`src/rtl/seq_detect_pkg.sv`:
```
// Shared types, sizes and helpers for the programmable serial sequence detector.
package seq_detect_pkg;

    localparam int DEF_PAT_W = 8;
    localparam int DEF_CNT_W = 8;
    localparam int DEF_TO_W  = 16;
    localparam int LEN_W     = $clog2(DEF_PAT_W + 1);
    localparam int MASK_W    = 32;

    typedef enum logic [1:0] {
        IDLE  = 2'd0,
        ARMED = 2'd1,
        RUN   = 2'd2,
        DONE  = 2'd3
    } state_t;

    // Keep only the low 'len' bits of a pattern; bit 0 is the most recent bit.
    function automatic logic [MASK_W-1:0] mask_pat(input logic [MASK_W-1:0] pat,
                                                   input int unsigned       len);
        logic [MASK_W-1:0] m;
        m = '0;
        for (int unsigned i = 0; i < MASK_W; i++) begin
            if (i < len) m[i] = 1'b1;
        end
        return pat & m;
    endfunction

endpackage

```
`src/rtl/seq_detect_if.sv`:
```
// Configuration channel of the sequence detector.
// Handshake: a config word transfers on a rising clock edge where cfg_valid && cfg_ready;
// the master holds all cfg_* fields stable while cfg_valid is high and not yet accepted.
interface seq_detect_if
    import seq_detect_pkg::*;
#(
    parameter int PAT_W = DEF_PAT_W,
    parameter int CNT_W = DEF_CNT_W,
    parameter int TO_W  = DEF_TO_W,
    parameter int LW    = $clog2(PAT_W + 1)
);
    logic             cfg_valid;
    logic             cfg_ready;
    logic [PAT_W-1:0] cfg_pattern;
    logic [LW-1:0]    cfg_len;
    logic             cfg_overlap;
    logic [CNT_W-1:0] cfg_target;
    logic [TO_W-1:0]  cfg_timeout;

    modport master (
        output cfg_valid, cfg_pattern, cfg_len, cfg_overlap, cfg_target, cfg_timeout,
        input  cfg_ready
    );

    modport slave (
        input  cfg_valid, cfg_pattern, cfg_len, cfg_overlap, cfg_target, cfg_timeout,
        output cfg_ready
    );

endinterface

```
`src/rtl/seq_detect_ctrl_shift_cmp.sv`:
```
// History shift register plus length-masked compare; 'hit' reflects the history
// as it will be after the bit currently offered on 'a' is shifted in.
module seq_shift_cmp
    import seq_detect_pkg::*;
#(
    parameter int PAT_W = DEF_PAT_W,
    parameter int LW    = $clog2(PAT_W + 1)
) (
    input  logic             clk,
    input  logic             reset_n,
    input  logic             clear,
    input  logic             shift_en,
    input  logic             a,
    input  logic             overlap,
    input  logic [PAT_W-1:0] pattern,
    input  logic [LW-1:0]    len,
    output logic             hit
);

    logic [PAT_W-1:0]  hist_q, hist_d, new_hist;
    logic [LW-1:0]     hcnt_q, hcnt_d, new_hcnt;
    logic [MASK_W-1:0] hist_m, pat_m;

    always_comb begin
        new_hist = {hist_q[PAT_W-2:0], a};
        new_hcnt = (hcnt_q == LW'(PAT_W)) ? hcnt_q : hcnt_q + 1'b1;
        hist_m   = mask_pat(MASK_W'(new_hist), 32'(len));
        pat_m    = mask_pat(MASK_W'(pattern), 32'(len));
        hit      = shift_en && (hist_m == pat_m) && (new_hcnt >= len);

        hist_d = hist_q;
        hcnt_d = hcnt_q;
        if (clear) begin
            hist_d = '0;
            hcnt_d = '0;
        end else if (shift_en) begin
            hist_d = new_hist;
            // Without overlap the next match must be built from fresh bits only.
            hcnt_d = (hit && !overlap) ? '0 : new_hcnt;
        end
    end

    always_ff @(posedge clk or negedge reset_n) begin
        if (!reset_n) begin
            hist_q <= '0;
            hcnt_q <= '0;
        end else begin
            hist_q <= hist_d;
            hcnt_q <= hcnt_d;
        end
    end

endmodule

```
`src/rtl/seq_detect_ctrl.sv`:
```
// Sequenced, configurable serial pattern detector: config -> arm -> run -> done,
// counting matches and ending on target, timeout or abort.
module seq_detect_ctrl
    import seq_detect_pkg::*;
#(
    parameter int PAT_W = DEF_PAT_W,
    parameter int CNT_W = DEF_CNT_W,
    parameter int TO_W  = DEF_TO_W
) (
    input  logic             clk,
    input  logic             reset_n,
    seq_detect_if.slave      cfg_if,
    input  logic             start,
    input  logic             abort,
    input  logic             clr,
    input  logic             a,
    input  logic             a_valid,
    output logic             match,
    output logic [CNT_W-1:0] match_count,
    output logic             busy,
    output logic             done,
    output logic             timeout_flag,
    output logic             cfg_err,
    output state_t           dbg_state
);

    localparam int LW = $clog2(PAT_W + 1);

    state_t           state_q, state_d;
    logic [PAT_W-1:0] pat_q, pat_d;
    logic [LW-1:0]    len_q, len_d;
    logic             ovl_q, ovl_d;
    logic [CNT_W-1:0] tgt_q, tgt_d;
    logic [TO_W-1:0]  to_q, to_d;
    logic             err_q, err_d;
    logic             match_q, match_d;
    logic [CNT_W-1:0] cnt_q, cnt_d, cnt_inc;
    logic [TO_W-1:0]  timer_q, timer_d;
    logic             tf_q, tf_d;
    logic             run_clear, hit, tgt_hit, to_hit, len_bad;

    seq_shift_cmp #(.PAT_W(PAT_W), .LW(LW)) u_shift_cmp (
        .clk      (clk),
        .reset_n  (reset_n),
        .clear    (run_clear),
        .shift_en ((state_q == RUN) && a_valid),
        .a        (a),
        .overlap  (ovl_q),
        .pattern  (pat_q),
        .len      (len_q),
        .hit      (hit)
    );

    always_comb begin
        cnt_inc = (cnt_q == '1) ? cnt_q : cnt_q + 1'b1;
        tgt_hit = hit && (tgt_q != '0) && (cnt_inc == tgt_q);
        to_hit  = (to_q != '0) && (timer_q == to_q - 1'b1);
        len_bad = (cfg_if.cfg_len == '0) || (cfg_if.cfg_len > LW'(PAT_W));

        state_d   = state_q;
        pat_d     = pat_q;
        len_d     = len_q;
        ovl_d     = ovl_q;
        tgt_d     = tgt_q;
        to_d      = to_q;
        err_d     = err_q;
        match_d   = 1'b0;
        cnt_d     = cnt_q;
        timer_d   = timer_q;
        tf_d      = tf_q;
        run_clear = 1'b0;

        case (state_q)
            IDLE: begin
                if (cfg_if.cfg_valid) begin
                    pat_d = cfg_if.cfg_pattern;
                    len_d = cfg_if.cfg_len;
                    ovl_d = cfg_if.cfg_overlap;
                    tgt_d = cfg_if.cfg_target;
                    to_d  = cfg_if.cfg_timeout;
                    err_d = len_bad;
                    if (!len_bad) state_d = ARMED;
                end
            end
            ARMED: begin
                if (abort) begin
                    state_d = IDLE;
                end else if (start) begin
                    state_d   = RUN;
                    run_clear = 1'b1;
                end
            end
            RUN: begin
                // Abort drops any match found this cycle and leaves the count untouched.
                if (abort) begin
                    state_d = IDLE;
                end else begin
                    timer_d = timer_q + 1'b1;
                    if (hit) begin
                        match_d = 1'b1;
                        cnt_d   = cnt_inc;
                    end
                    if (tgt_hit) begin
                        state_d = DONE;
                    end else if (to_hit) begin
                        state_d = DONE;
                        tf_d    = 1'b1;
                    end
                end
            end
            DONE: begin
                if (clr) begin
                    state_d = IDLE;
                end else if (start) begin
                    state_d   = RUN;
                    run_clear = 1'b1;
                end
            end
            default: state_d = IDLE;
        endcase

        if (run_clear) begin
            cnt_d   = '0;
            timer_d = '0;
            tf_d    = 1'b0;
        end
    end

    always_ff @(posedge clk or negedge reset_n) begin
        if (!reset_n) begin
            state_q <= IDLE;
            pat_q   <= '0;
            len_q   <= '0;
            ovl_q   <= 1'b0;
            tgt_q   <= '0;
            to_q    <= '0;
            err_q   <= 1'b0;
            match_q <= 1'b0;
            cnt_q   <= '0;
            timer_q <= '0;
            tf_q    <= 1'b0;
        end else begin
            state_q <= state_d;
            pat_q   <= pat_d;
            len_q   <= len_d;
            ovl_q   <= ovl_d;
            tgt_q   <= tgt_d;
            to_q    <= to_d;
            err_q   <= err_d;
            match_q <= match_d;
            cnt_q   <= cnt_d;
            timer_q <= timer_d;
            tf_q    <= tf_d;
        end
    end

    assign cfg_if.cfg_ready = (state_q == IDLE);
    assign match            = match_q;
    assign match_count      = cnt_q;
    assign busy             = (state_q == RUN);
    assign done             = (state_q == DONE);
    assign timeout_flag     = tf_q;
    assign cfg_err          = err_q;
    assign dbg_state        = state_q;

endmodule

```
`src/flat_wrapper.sv`:
```
// flat-port wrapper written by rule: the top's interface ports become plain ports
module seq_detect_ctrl_flat import seq_detect_pkg::*;
#(
    parameter int PAT_W = DEF_PAT_W,
    parameter int CNT_W = DEF_CNT_W,
    parameter int TO_W  = DEF_TO_W
)
  (clk, reset_n, start, abort, clr, a, a_valid, match, match_count, busy, done, timeout_flag, cfg_err, dbg_state, cfg_if_cfg_valid, cfg_if_cfg_pattern, cfg_if_cfg_len, cfg_if_cfg_overlap, cfg_if_cfg_target, cfg_if_cfg_timeout, cfg_if_cfg_ready);
  seq_detect_if #(.PAT_W(PAT_W), .CNT_W(CNT_W), .TO_W(TO_W)) cfg_if_i ();
  input  logic clk;
  input  logic reset_n;
  input  logic start;
  input  logic abort;
  input  logic clr;
  input  logic a;
  input  logic a_valid;
  output logic match;
  output logic [CNT_W-1:0] match_count;
  output logic busy;
  output logic done;
  output logic timeout_flag;
  output logic cfg_err;
  output state_t dbg_state;
  input wire logic [$bits(cfg_if_i.cfg_valid)-1:0] cfg_if_cfg_valid;
  input wire logic [$bits(cfg_if_i.cfg_pattern)-1:0] cfg_if_cfg_pattern;
  input wire logic [$bits(cfg_if_i.cfg_len)-1:0] cfg_if_cfg_len;
  input wire logic [$bits(cfg_if_i.cfg_overlap)-1:0] cfg_if_cfg_overlap;
  input wire logic [$bits(cfg_if_i.cfg_target)-1:0] cfg_if_cfg_target;
  input wire logic [$bits(cfg_if_i.cfg_timeout)-1:0] cfg_if_cfg_timeout;
  output wire logic [$bits(cfg_if_i.cfg_ready)-1:0] cfg_if_cfg_ready;
  assign cfg_if_i.cfg_valid = cfg_if_cfg_valid;
  assign cfg_if_i.cfg_pattern = cfg_if_cfg_pattern;
  assign cfg_if_i.cfg_len = cfg_if_cfg_len;
  assign cfg_if_i.cfg_overlap = cfg_if_cfg_overlap;
  assign cfg_if_i.cfg_target = cfg_if_cfg_target;
  assign cfg_if_i.cfg_timeout = cfg_if_cfg_timeout;
  assign cfg_if_cfg_ready = cfg_if_i.cfg_ready;
  seq_detect_ctrl #(.PAT_W(PAT_W), .CNT_W(CNT_W), .TO_W(TO_W)) u_core (.clk(clk), .reset_n(reset_n), .cfg_if(cfg_if_i), .start(start), .abort(abort), .clr(clr), .a(a), .a_valid(a_valid), .match(match), .match_count(match_count), .busy(busy), .done(done), .timeout_flag(timeout_flag), .cfg_err(cfg_err), .dbg_state(dbg_state));
endmodule
```
`config.mk`:
```
export PLATFORM = asap7
export DESIGN_NAME = seq_detect_ctrl_flat
export DESIGN_NICKNAME = d
export VERILOG_FILES = /design/src/rtl/seq_detect_pkg.sv /design/src/rtl/seq_detect_if.sv /design/src/rtl/seq_detect_ctrl_shift_cmp.sv /design/src/rtl/seq_detect_ctrl.sv /design/src/flat_wrapper.sv
export SDC_FILE = /design/constraint.sdc
export NUM_CORES = 1
export LEC_CHECK = 0
export ABC_AREA = 1
export BUFFER_PORTS_ARGS = -buffer_cell BUFx2_ASAP7_75t_R
export CAP_MARGIN = 25
export CORE_MARGIN = 1.5
export CORE_UTILIZATION = 54
export CORNER = BC
export CTS_CLUSTER_DIAMETER = 15
export DETAILED_ROUTE_END_ITERATION = 12
export PLACE_DENSITY = 0.76
export RECOVER_POWER = 50
export SYNTH_ARGS = -nofsm -noshare
export SYNTH_HDL_FRONTEND = slang
export SYNTH_SLANG_ARGS = --single-unit
```
`constraint.sdc`:
```
# times in ps, capacitances in fF
create_clock -name clk -period 635 [get_ports clk]
set_input_delay 127 -clock clk [delete_from_list [all_inputs] [get_ports clk]]
set_output_delay 127 -clock clk [all_outputs]
set_load 1 [all_outputs]
```
# Word level (Yosys, flattened, before mapping)
# Index checks and enable logic that the tools add are counted.
# classes
addsub	4
magnitude_cmp	17
n_eq_ne	13
muxes	50
bitwise_logic	2
reduce_logical	22
# op_table
operator	n
$mux 16	3
$mux 8	5
$and 8x15->15	2
$lt 4x4->1 const A	7
$mux 1	26
$add 16x1->16 const B	1
$eq 16x16->1	1
$lt 3x4->1 const A	4
$mux 2	8
$mux 4	4
$reduce_bool 16->1	1
$sub 16x1->16 const B	1
$eq 15x15->1	1
$mux 7	2
$add 8x1->8 const B	1
$eq 8x8->1	1
$eq 8x8->1 const B	1
$lt 1x4->1 const A	2
$lt 2x4->1 const A	2
$pmux 2 s4	1
$reduce_bool 2->1	4
$reduce_bool 8->1	1
$logic_and 1x1->1	7
$reduce_and 3->1	2
other kinds (16)	20
# word_totals
reg_bits	77
input_bits	45

# Longest topological paths before layout
# Gate-level depths: netlist of run 1.
# depth
word_depth	12
mapped_depth	14
mapped_depth_nobuf	13

# Modules after synthesis
# From an unflattened synthesis of run 1, not the netlist that was laid out.
# hier_totals
hier_cells	563
area_unflattened_um2	75.714
# modules_own_cells
module	instances	cells_per_inst	area_each_um2	seq_area_each_um2
seq_detect_ctrl	1	457	61.848	25.019
seq_shift_cmp	1	106	13.866	4.170

# Worst setup path after synthesis of run 1
# Ideal clock, no wire load.
# synth_timing
path_kind	input to register
startpoint	input port a
endpoint	register u_core.cnt_q[0], in the netlist u_core.match_count[0]
setup_ps	15.7
arrival_time_ps	260.9
required_time_ps	619.3
path_slack_ps	358.3
cell_stages	10
path_buffers	0
path_cell_list	XNOR2x2 -> OAI21x1 -> AND2x2 -> NAND3x1 -> NOR2x1 -> NAND2x2 -> NOR2x2 -> NOR2x2 -> INVx2 -> OAI22x1
# synth_via
elab_chain_len	6
# synth_rtl
item	line	text
from (decl)	flat_wrapper.sv:15	input logic a;
$and 8x15->15	seq_detect_pkg.sv:25	return pat & m;
$eq 15x15->1	seq_detect_ctrl_shift_cmp.sv:29	hit = shift_en && (hist_m == pat_m) && (new_hcnt >= len);
$logic_and 1x1->1 (2 in a row)	seq_detect_ctrl_shift_cmp.sv:29	
$reduce_bool 2->1 (no source line)	-	
$reduce_and 3->1 (no source line)	-	
to (signal assigned)	seq_detect_ctrl.sv:151	cnt_q <= cnt_d;
to (decl)	seq_detect_ctrl.sv:37	logic [CNT_W-1:0] cnt_q, cnt_d, cnt_inc;
# Every way passes these cells.
# A chain may end at the register's enable or synchronous reset.

# Worst setup path in the final report of run 1
# layout_timing
startpoint	input port cfg_if_cfg_valid
endpoint	register u_core.to_q[6]
# layout_via
elab_chain_len	1
# layout_rtl
item	line	text
from (decl)	flat_wrapper.sv:24	input wire logic [$bits(cfg_if_i.cfg_valid)-1:0] cfg_if_cfg_valid;
$reduce_and 2->1 (no source line)	-	
to (signal assigned)	seq_detect_ctrl.sv:148	to_q <= to_d;
to (decl)	seq_detect_ctrl.sv:34	logic [TO_W-1:0] to_q, to_d;
# Every way passes these cells.

==> results of run 1 <==
[where the power goes]
group | switching (mW) | internal [mW] | total [mW] | leakage, nW
Combinational | 0.304 | 0.264 | 0.568 | 32.0
Sequential | 0.0939 | 0.244 | 0.338 | 8.36
Clock | 0.0679 | 0.0576 | 0.126 | 1.37
[critical path, stage by stage]
cell	delay, ps
BUFx2	12
AND3x1	141
BUFx3	54
NOR2x1	15
AO21x1	18
[final cells by class]
cell class | instances | area share, %
well taps | 86 | 2.905
flip-flops and latches | 77 | 33.82
tie cells | 77 | 3.902
clock buffers | 12 | 1.622
multi-input cells | 386 | 47.87
clock inverters | 4 | 0.4054
repair buffers | 62 | 5.253
inverters | 81 | 4.223
[per-layer routing]
metal  share of wire, %  routed length [um]
M2                   41                 559
M3                   48                 649
M4                  8.5                 116
M5                  2.4                  32
M6                    0                   0
M7                    0                   0
[metrics by stage]
| stage | util (%) | hold WS [ps] | power (mW) |
|---|---|---|---|
| floorplan | - | 36.93 | 0.8514 |
| global placement | 61.65 | 39.48 | 0.8974 |
| detailed placement | 61.65 | 39.41 | 0.9072 |
| CTS | 62.93 | 39.80 | 1.032 |
| global route | 62.87 | 41.70 | 1.072 |
| finish | 62.87 | 39.74 | 1.031 |
[cells in the final DEF, fill, tap and decap left out]
cell type and count:
NOR3x1 10, INVx4 1, INVx2 2, OR3x1 2
OA21x2 3, NAND2x2 7, AO22x1 3, AO32x1 6
NOR2x1 96, AOI211x1 2, AND2x2 15, TIEHIx1 77
BUFx3 1, BUFx12 1, OA211x2 4, INVx5 2
OAI21x1 18, AO21x1 53, XNOR2x2 15, INVx1 77
NAND3x1 15, AOI21x1 18, AND3x1 13, BUFx8 1
XOR2x2 18, OR4x1 2, BUFx4 9, OR2x2 2
NAND2x1 63, DFFASRHQNx1 77, AND4x1 2, NOR2x2 7
BUFx2 62, XOR2x1 2, INVx3 3, OAI22x1 10
[flip-flops by register name (all words and copies together), names as in the netlist]
name	count
u_core.tgt_q	8
u_core.len_q	4
u_core.match	1
u_core.match_count	8
u_core.to_q	16
u_core.timer_q	16
u_core.cfg_err	1
u_core.u_shift_cmp.hist_q	7
u_core.timeout_flag	1
u_core.dbg_state	2
u_core.ovl_q	1
u_core.u_shift_cmp.hcnt_q	4
u_core.pat_q	8
[kinds of logic (layout without fill, tap and decap cells)]
family	Yosys count	after routing	share of synthesized area, %
AOI/OAI and AO/OA	117	117	16.52
xor gates and xnor gates	35	35	7.451
buffers and inverters	98	159	6.758
DFF	77	77	38.54
other	1	77	0.05776
and+or+nand+nor	234	234	30.67
[how the worst min path moves through the flow]
stage | startpoint | endpoint | slack, ps | cells past startpoint
floorplan | u_core.timeout_flag | u_core.timeout_flag | 37 | 1
global placement | u_core.u_shift_cmp.hcnt_q[2] | u_core.u_shift_cmp.hcnt_q[2] | 39 | 1
detailed placement | u_core.u_shift_cmp.hcnt_q[3] | u_core.u_shift_cmp.hcnt_q[3] | 39 | 1
CTS | u_core.u_shift_cmp.hcnt_q[3] | u_core.u_shift_cmp.hcnt_q[3] | 40 | 1
global route | u_core.u_shift_cmp.hcnt_q[3] | u_core.u_shift_cmp.hcnt_q[3] | 42 | 1
finish | u_core.u_shift_cmp.hcnt_q[3] | u_core.u_shift_cmp.hcnt_q[3] | 40 | 1
[synthesized netlist by cell type]
master | n | area [sq um]
NOR2x1 | 96 | 8.398
DFFASRHQNx1 | 77 | 29.19
INVx1 | 77 | 3.368
NAND2x1 | 62 | 5.424
AO21x1 | 53 | 4.636
AOI21x1 | 18 | 2.100
OAI21x1 | 18 | 2.100
XOR2x2 | 18 | 2.887
AND2x2 | 15 | 1.312
NAND3x1 | 15 | 2.406
XNOR2x2 | 15 | 2.406
AND3x1 | 13 | 1.137
BUFx2 | 13 | 0.9477
NOR3x1 | 10 | 1.604
OAI22x1 | 10 | 1.458
NAND2x2 | 8 | 1.166
NOR2x2 | 7 | 1.021
AO32x1 | 6 | 0.6998
OA211x2 | 4 | 0.4666
AO22x1 | 3 | 0.3937
OA21x2 | 3 | 0.3062
AND4x1 | 2 | 0.2041
AOI211x1 | 2 | 0.3499
BUFx4f | 2 | 0.2333
BUFx6f | 2 | 0.2916
INVx2 | 2 | 0.1166
OR2x2 | 2 | 0.1750
OR3x1 | 2 | 0.1750
OR4x1 | 2 | 0.2041
XOR2x1 | 2 | 0.3499
INVx3 | 1 | 0.07290
INVx4 | 1 | 0.08748
TIEHIx1 | 1 | 0.04374
==> flow_metrics.tcl, run 1 <==
set metrics [dict create \
    outcome "complete, but fails checks" \
    violations "max-capacitance violations, max-slew violations" \
    cts.hold.buffers_added 0 \
    setup_violations 0 \
    timing.rr.start "u_core.dbg_state[1]" \
    vias 4976 \
    tns_ps 0 \
    worst_pin_slew_ps 344.8 \
    grt_pass1_vias 4612 \
    regArea_sq_um 29.19 \
    nFillCells 721 \
    timing.fmax_mhz 2932 \
    grtUsageTotal_pct 7.530 \
    crit_fanout 53 \
    ir_drop_mv 3.914 \
    grt_first_pass_wirelength_um 2213 \
    crit_path_end "u_core.to_q[6]" \
    insertion_delay_ps 48 \
    clock_path_buffers 2 \
    avgRoutedWirePerCell_um 1.730 \
    period_needed_ps 341.0 \
    cts_buffers 9 \
    m2_usage_pct 18.51 \
    drv_cap 1 \
    synth.cell_area_sq_um 75.73 \
    p_leak_nw 41.75 \
    die-area_sq_um 220.3 \
    seq_area_frac_synth_pct 38.54 \
    dr.first_iter.drc_count 99 \
    ios 61 \
    finalHoldViolations 0 \
    die_h_um 14.84 \
    cp-start-kind "input port" \
    antenna_cells 0 \
    drc_errors 0 \
    placed_area_sq_um 84.65 \
    synth_warnings 1 \
    hpwl_um 1085 \
    top_usage_layer "M2" \
    path_clk_slew_ps 18 \
    r2r_slack_ps 317 \
    viasPerCell 6.339 \
    die_w_um 14.84 \
    first_pass_iters 3 \
    use_m4_pct 1.896 \
    end_kind "register" \
    fin_crit_sh_pct 53.70 \
    drive_above_1_share_pct 21.89 \
    crit_path_start "cfg_if_cfg_valid" \
    reg2reg_to "u_core.to_q[6]" \
    timing.slew.headroom_pct -7.764 \
    dp_slack_ps 312.7 \
    post_cts_resized 0 \
    grt_overflow_total 0 \
    avgSynthCellArea_sq_um 0.1347 \
    power_density_nw_per_um2 11950 \
    rsz0062_at_grt "no" \
    cts.sinks 77 \
    ant_nets 0 \
    gp_congestion 0.5725 \
    setup_slack_ps 294.0 \
    multi_input_area_sq_um 41.32 \
    ff2ff_path_depth 4 \
    area_growth_pct 13.98 \
    cts_tree "done" \
    wl_um 1358 \
    fin_skew_ps 3.331 \
    placed_cells 769 \
    cp.required_ps 677 \
    initial_core_util_pct 55.16 \
    worstPathArrival_ps 383 \
    cts_setup_buffers 0 \
    synth_cell_types 33 \
    numPortBuffers 60 \
    slew_viol_final 54 \
    core_sq_um 137.3 \
    finalNonFillerCells 785 \
    htree_num_levels 3 \
    min_path_type "reg -> reg" \
    globalRoutem3Util_pct 14.28 \
    grt_max_degree 61 \
    crit_type "in -> reg" \
    finalNetCount 739 \
    synth_cells 562 \
    rows 43 \
    clockRootBuffer "BUFx4" \
    stdcell_area_sq_um 86.31 \
    synth-seq-cells 77 \
]
No activity file was read; power rests on OpenSTA's default activity.
==> run 2: changes to the inputs <==
--- a/config.mk
+++ b/config.mk
@@ -13,7 +13,7 @@
 export CORNER = BC
 export CTS_CLUSTER_DIAMETER = 15
 export DETAILED_ROUTE_END_ITERATION = 12
-export PLACE_DENSITY = 0.76
+export PLACE_DENSITY = 0.79
 export RECOVER_POWER = 50
 export SYNTH_ARGS = -nofsm -noshare
 export SYNTH_HDL_FRONTEND = slang
==> constraint.sdc (replaced) <==
# times in ps, capacitances in fF
create_clock -name clk -period 295 [get_ports clk]
set_input_delay 59 -clock clk [delete_from_list [all_inputs] [get_ports clk]]
set_output_delay 59 -clock clk [all_outputs]
set_load 1 [all_outputs]
==> run 2 against run 1 <==
Against the previous run: the run now ends clean; first-iteration DRC count is 31% higher; via count grew 2.4%; power increased by 120%; non-clock buffer count grew 8; clock skew is 0.056 ps lower; die area did not move; sequential power rose by 110%; wire length increased by 0.96%; global-route usage rose by 0.11 points; clock power increased by 120%; hold slack got worse by 19 ps; final area up 1.0%; critical path type is now reg -> reg; highest routed layer unchanged.
==> flow_metrics.tcl, run 2 (synthesis gave the netlist of run 1 again) <==
set metrics [dict create \
    cts_tree "done" \
    grtUsageTotal_pct 7.639 \
    tns_ps 0 \
    rsz0062_at_grt "no" \
    cts_setup_buffers 0 \
    worstPathArrival_ps 296 \
    grt_first_pass_wirelength_um 2258 \
    cts.hold.buffers_added 0 \
    comb_power_share_pct 55.4 \
    fin_hold_ws_ps 20.80 \
    period_needed_ps 260.8 \
    r2r_slack_ps 34 \
    die_h_um 14.84 \
    fin_crit_sh_pct 88.40 \
    fin_util_pct 63.49 \
    avgRoutedWirePerCell_um 1.729 \
    swShare_pct 44.81 \
    reg2reg_to "u_core.timeout_flag" \
    finalNetCount 747 \
    m3_length_um 648 \
    final_common_cell "NOR2x1" \
    outcome "finished, final reports clean" \
    grt_overflow_total 0 \
    slew_viol_final 0 \
    ant_nets 0 \
    wl_um 1371 \
    fin_skew_ps 3.276 \
    cts.sinks 77 \
    worst_pin_slew_ps 163.2 \
    setup_slack_ps 34.22 \
    insertion_delay_ps 49 \
    drive_above_1_share_pct 22.91 \
    wl_m2_um 559 \
    p_switching_mw 1.007 \
    dp_slack_ps 38.06 \
    timing.rr.start "u_core.to_q[2]" \
    first_pass_iters 4 \
    core_sq_um 137.3 \
    die-area_sq_um 220.3 \
    cp-start-kind "register" \
    pwr-share-seq_pct 32.0 \
    drv_cap 0 \
    end_kind "register" \
    clock_path_buffers 2 \
    p_clk_share_pct 12.6 \
    cp.required_ps 331 \
    initial_core_util_pct 55.16 \
    internal_power_mw 1.241 \
    placed_cells 777 \
    wl_m4_um 124 \
    drc_errors 0 \
    p_total_mw 2.248 \
    final_cell_mix "NOR2x1, INVx1, DFFASRHQNx1, TIEHIx1, BUFx2" \
    ios 61 \
    numPortBuffers 60 \
    placed_area_sq_um 85.41 \
    hpwl_um 1092 \
    grt_pass1_vias 4726 \
    post_cts_resized 0 \
    htree_num_levels 3 \
    setup_violations 0 \
    finalHoldViolations 0 \
    ir_drop_mv 9.211 \
    crit_fanout 7 \
    cts_buffers 9 \
    rows 43 \
    whs_path_depth 2 \
    whs_endpoint "u_core.tgt_q[7]" \
    gp_congestion 0.5604 \
    p_leak_nw 42.59 \
    dr.first_iter.drc_count 130 \
    grt_max_degree 52 \
    vias 5095 \
    stdcell_area_sq_um 87.17 \
    path_clk_slew_ps 19 \
    top_regs "u_core.timer_q (16), u_core.to_q (16)" \
    hold_start "cfg_if_cfg_target[7]" \
    die_w_um 14.84 \
    crit_type "reg -> reg" \
    power_density_nw_per_um2 25790 \
    min_path_type "in -> reg" \
    finalNonFillerCells 793 \
    timing.slew.headroom_pct 48.99 \
    nFillCells 697 \
    ff2ff_path_depth 11 \
    clockRootBuffer "BUFx4" \
    viasPerCell 6.425 \
    antenna_cells 0 \
    area_growth_pct 15.11 \
    timing.fmax_mhz 3835 \
]
[run 2: layer usage]
layer | share of wire, % | track usage, % | vias to the layer above
M1 | - | - | 1986
M7 | 0 | 0 | -
M4 | 9.0 | 2.194 | 38
M6 | 0 | 0 | 0
M2 | 41 | 18.23 | 2788
M5 | 2.8 | 2.584 | 0
M3 | 47 | 14.47 | 283
[run 2: layout make-up]
class,count,area [sq um],area share (%)
multi-input combinational,386,41.38,47.47
sequential,77,29.19,33.48
timing repair buffer,70,5.220,5.988
inverter,81,3.645,4.181
tie,77,3.368,3.864
tap,86,2.508,2.877
clock buffer,14,1.706,1.957
clock inverter,2,0.1604,0.1840
[run 2: worst max-delay path by stage]
stage	from	to	slack, ps	depth (start not counted)
4_1_cts	u_core.match_count[0]	u_core.timeout_flag	36	12
6_report	u_core.to_q[2]	u_core.timeout_flag	34	11
3_3_place_gp	u_core.to_q[2]	u_core.timeout_flag	42	12
3_5_place_dp	u_core.to_q[2]	u_core.timeout_flag	38	11
2_1_floorplan	u_core.to_q[2]	u_core.timeout_flag	51	12
5_1_grt	u_core.to_q[2]	u_core.timeout_flag	22	11
[run 2: critical path: stages (launching register included)]
cell and delay (ps):
DFFASRHQNx1 61, NAND2x2 24, NOR2x2 24, NAND2x2 26, NOR2x2 17, AOI21x1 18
OAI21x1 14, NAND3x1 13, NOR2x1 14, AOI21x1 12, NOR3x1 12, OAI21x1 10
[run 2: power groups by stage]
stage	registers (mW)	clock network, mW	logic, mW
2_1_floorplan	0.686	0	1.15
3_3_place_gp	0.724	0	1.22
3_5_place_dp	0.729	0	1.24
4_1_cts	0.719	0.286	1.25
5_1_grt	0.732	0.298	1.30
6_report	0.719	0.283	1.25
==> run 3: changes to the inputs <==
--- a/config.mk
+++ b/config.mk
@@ -17,4 +17,6 @@
 export RECOVER_POWER = 50
 export SYNTH_ARGS = -nofsm -noshare
 export SYNTH_HDL_FRONTEND = slang
+export SYNTH_HIERARCHICAL = 1
+export SYNTH_MINIMUM_KEEP_SIZE = 0
 export SYNTH_SLANG_ARGS = --single-unit
==> run 3 against run 2 <==
Against the previous run: hold slack gained 1.3 ps; final cell count decreased by 0.63%; non-clock buffer count fell by 3; synthesized area barely moved; power is 6.8% lower; highest routed layer unchanged; critical path type unchanged; wire length increased by 0.15%; first-iteration DRC count down 17%; via count decreased by 0.22%; clock power grew 2%; clock skew decreased by 0.48 ps.
==> flow_metrics.tcl, run 3 <==
set metrics [dict create \
    fin_crit_sh_pct 94.35 \
    crit_type "reg -> reg" \
    synthSimpleGateAreaFrac_pct 28.89 \
    whs_path_depth 2 \
    grt_first_pass_wirelength_um 2267 \
    synth_cell_types 34 \
    clock_path_buffers 2 \
    timing.fmax_mhz 3593 \
    synth_area_leader_cell "DFFASRHQNx1" \
    tns_ps 0 \
    globalRoutem3Util_pct 15.68 \
    synth_warnings 34 \
    grt_overflow_total 0 \
    period_needed_ps 278.3 \
    setup_violations 0 \
    vias 5084 \
    ios 61 \
    hpwl_um 1080 \
    drc_errors 0 \
    ir_drop_mv 6.838 \
    m2_usage_pct 17.07 \
    grt_max_degree 39 \
    slew_viol_final 0 \
    cp-start-kind "register" \
    ant_nets 0 \
    synth-main-ff-cell "DFFASRHQNx1" \
    cts_setup_buffers 0 \
    numPortBuffers 60 \
    die_w_um 14.84 \
    die_h_um 14.84 \
    drive_above_1_share_pct 23.79 \
    synthAdderAreaFrac_pct 0 \
    synth.most_common_cell "INVx1" \
    seq_area_frac_synth_pct 38.55 \
    top_usage_layer "M2" \
    grtUsageTotal_pct 7.741 \
    finalHoldViolations 0 \
    synthTopCellsByArea "DFFASRHQNx1, NOR2x1, XOR2x2, NAND2x1, AO21x1" \
    cts.hold.buffers_added 0 \
    htree_num_levels 3 \
    ff2ff_path_depth 15 \
    first_pass_iters 4 \
    top_regs "u_core/timer_q (16), u_core/to_q (16)" \
    synth-xor-area-share_pct 9.436 \
    whs_endpoint "u_core/to_q[2]" \
    synth_compound_area_share_pct 15.31 \
    synth-seq-cells 77 \
    timing.rr.start "u_core/u_shift_cmp/hcnt_q[1]" \
    wl_um 1373 \
    use_m4_pct 2.036 \
    final_common_cell "INVx1" \
    synth_common_cells "INVx1, NOR2x1, DFFASRHQNx1, NAND2x1, AO21x1" \
    synth.cell_area_sq_um 75.71 \
    core_sq_um 137.3 \
    avgRoutedWirePerCell_um 1.742 \
    async_flop_share_pct 100.0 \
    cts_tree "done" \
    worstPathArrival_ps 312 \
    cts.sinks 77 \
    path_clk_slew_ps 19 \
    min_path_type "in -> reg" \
    antenna_cells 0 \
    rows 43 \
    rsz0062_at_grt "no" \
    synth_comb_area_leader "simple AND/OR/NAND/NOR gates" \
    die-area_sq_um 220.3 \
    crit_fanout 7 \
    final_cell_mix "INVx1, NOR2x1, DFFASRHQNx1, TIEHIx1, BUFx2" \
    drv_cap 0 \
    worst_pin_slew_ps 145.5 \
    reg2reg_to "u_core/dbg_state[0]" \
    fin_util_pct 63.26 \
    post_cts_resized 0 \
    initial_core_util_pct 55.14 \
    hold_start "cfg_if_cfg_timeout[2]" \
    timing.slew.headroom_pct 54.54 \
    r2r_slack_ps 17 \
    synth_cells 563 \
    synth_top_area_share_pct 38.55 \
    cts_buffers 9 \
    avgSynthCellArea_sq_um 0.1345 \
    end_kind "register" \
    clockRootBuffer "BUFx4" \
    outcome "finished, final reports clean" \
    fin_skew_ps 2.795 \
    power_density_nw_per_um2 24130 \
    viasPerCell 6.452 \
    finalNetCount 742 \
    insertion_delay_ps 47 \
    cp.required_ps 329 \
    p_leak_nw 43.66 \
    dr.first_iter.drc_count 108 \
    grt_pass1_vias 4831 \
    gp_congestion 0.5333 \
    area_growth_pct 14.71 \
]
==> run 3: metal layers <==
| metal | vias up | routed length (um) |
|---|---|---|
| M7 | - | 0 |
| M6 | 0 | 0 |
| M5 | 0 | 57 |
| M4 | 55 | 123 |
| M3 | 280 | 684 |
| M2 | 2796 | 509 |
| M1 | 1953 | - |
==> run 3: cells by family after synthesis <==
kind of cell	Yosys count
DFF	77
other	2
AOI/OAI and AO/OA	111
xor gates and xnor gates	44
and+or+nand+nor	216
buffers and inverters	113
==> run 3: worst max-delay path: stages, from the launching register on <==
cell and delay [ps]:
DFFASRHQNx1 59, NOR2x2 21, NAND2x2 15, XOR2x1 23, NOR2x1 14, NOR2x1 13, NAND2x2 10, NOR2x1 21
INVx1 12, AOI21x1 12, OAI21x1 13, NOR2x1 11, NAND2x1 8, OAI21x1 11, OAI21x1 11, NOR2x2 7
==> run 3: per-stage QoR <==
step           hold slack (ps)  cells  power, mW  instance area (sq um)  setup WS [ps]
3_5_place_dp             42.28    772      1.815                  85.07          21.21
4_1_cts                  20.67    788      2.101                  86.98          16.88
3_3_place_gp             41.59    772      1.798                  85.07          27.12
6_report                 22.15    788      2.096                  86.85          16.66
5_1_grt                  18.54    788      2.172                  86.85          7.460
2_1_floorplan            38.17    638      1.705                  78.99          37.19
==> run 3: final cells by class <==
cell class,instances,area [sq um]
Tap cell,86,2.508
Fill cell,724,50.45
Clock buffer,14,1.750
Inverter,94,4.228
Sequential cell,77,29.19
Timing Repair Buffer,67,5.045
Tie cell,77,3.368
Clock inverter,2,0.1604
Multi-Input combinational cell,371,40.61
==> run 3: how the worst max path moves through the flow <==
stage,start,endpoint,depth (start not counted)
3_5_place_dp,u_core/u_shift_cmp/hcnt_q[1],u_core/dbg_state[0],15
3_3_place_gp,u_core/u_shift_cmp/hcnt_q[1],u_core/dbg_state[0],15
5_1_grt,u_core/u_shift_cmp/hcnt_q[1],u_core/dbg_state[0],15
4_1_cts,u_core/u_shift_cmp/hcnt_q[1],u_core/dbg_state[0],15
2_1_floorplan,u_core/u_shift_cmp/hcnt_q[1],u_core/dbg_state[0],15
6_report,u_core/u_shift_cmp/hcnt_q[1],u_core/dbg_state[0],15
==> run 3: where the power goes <==
group | switching, mW | internal, mW
clock | 0.139 | 0.149
combinational | 0.601 | 0.530
sequential | 0.165 | 0.512
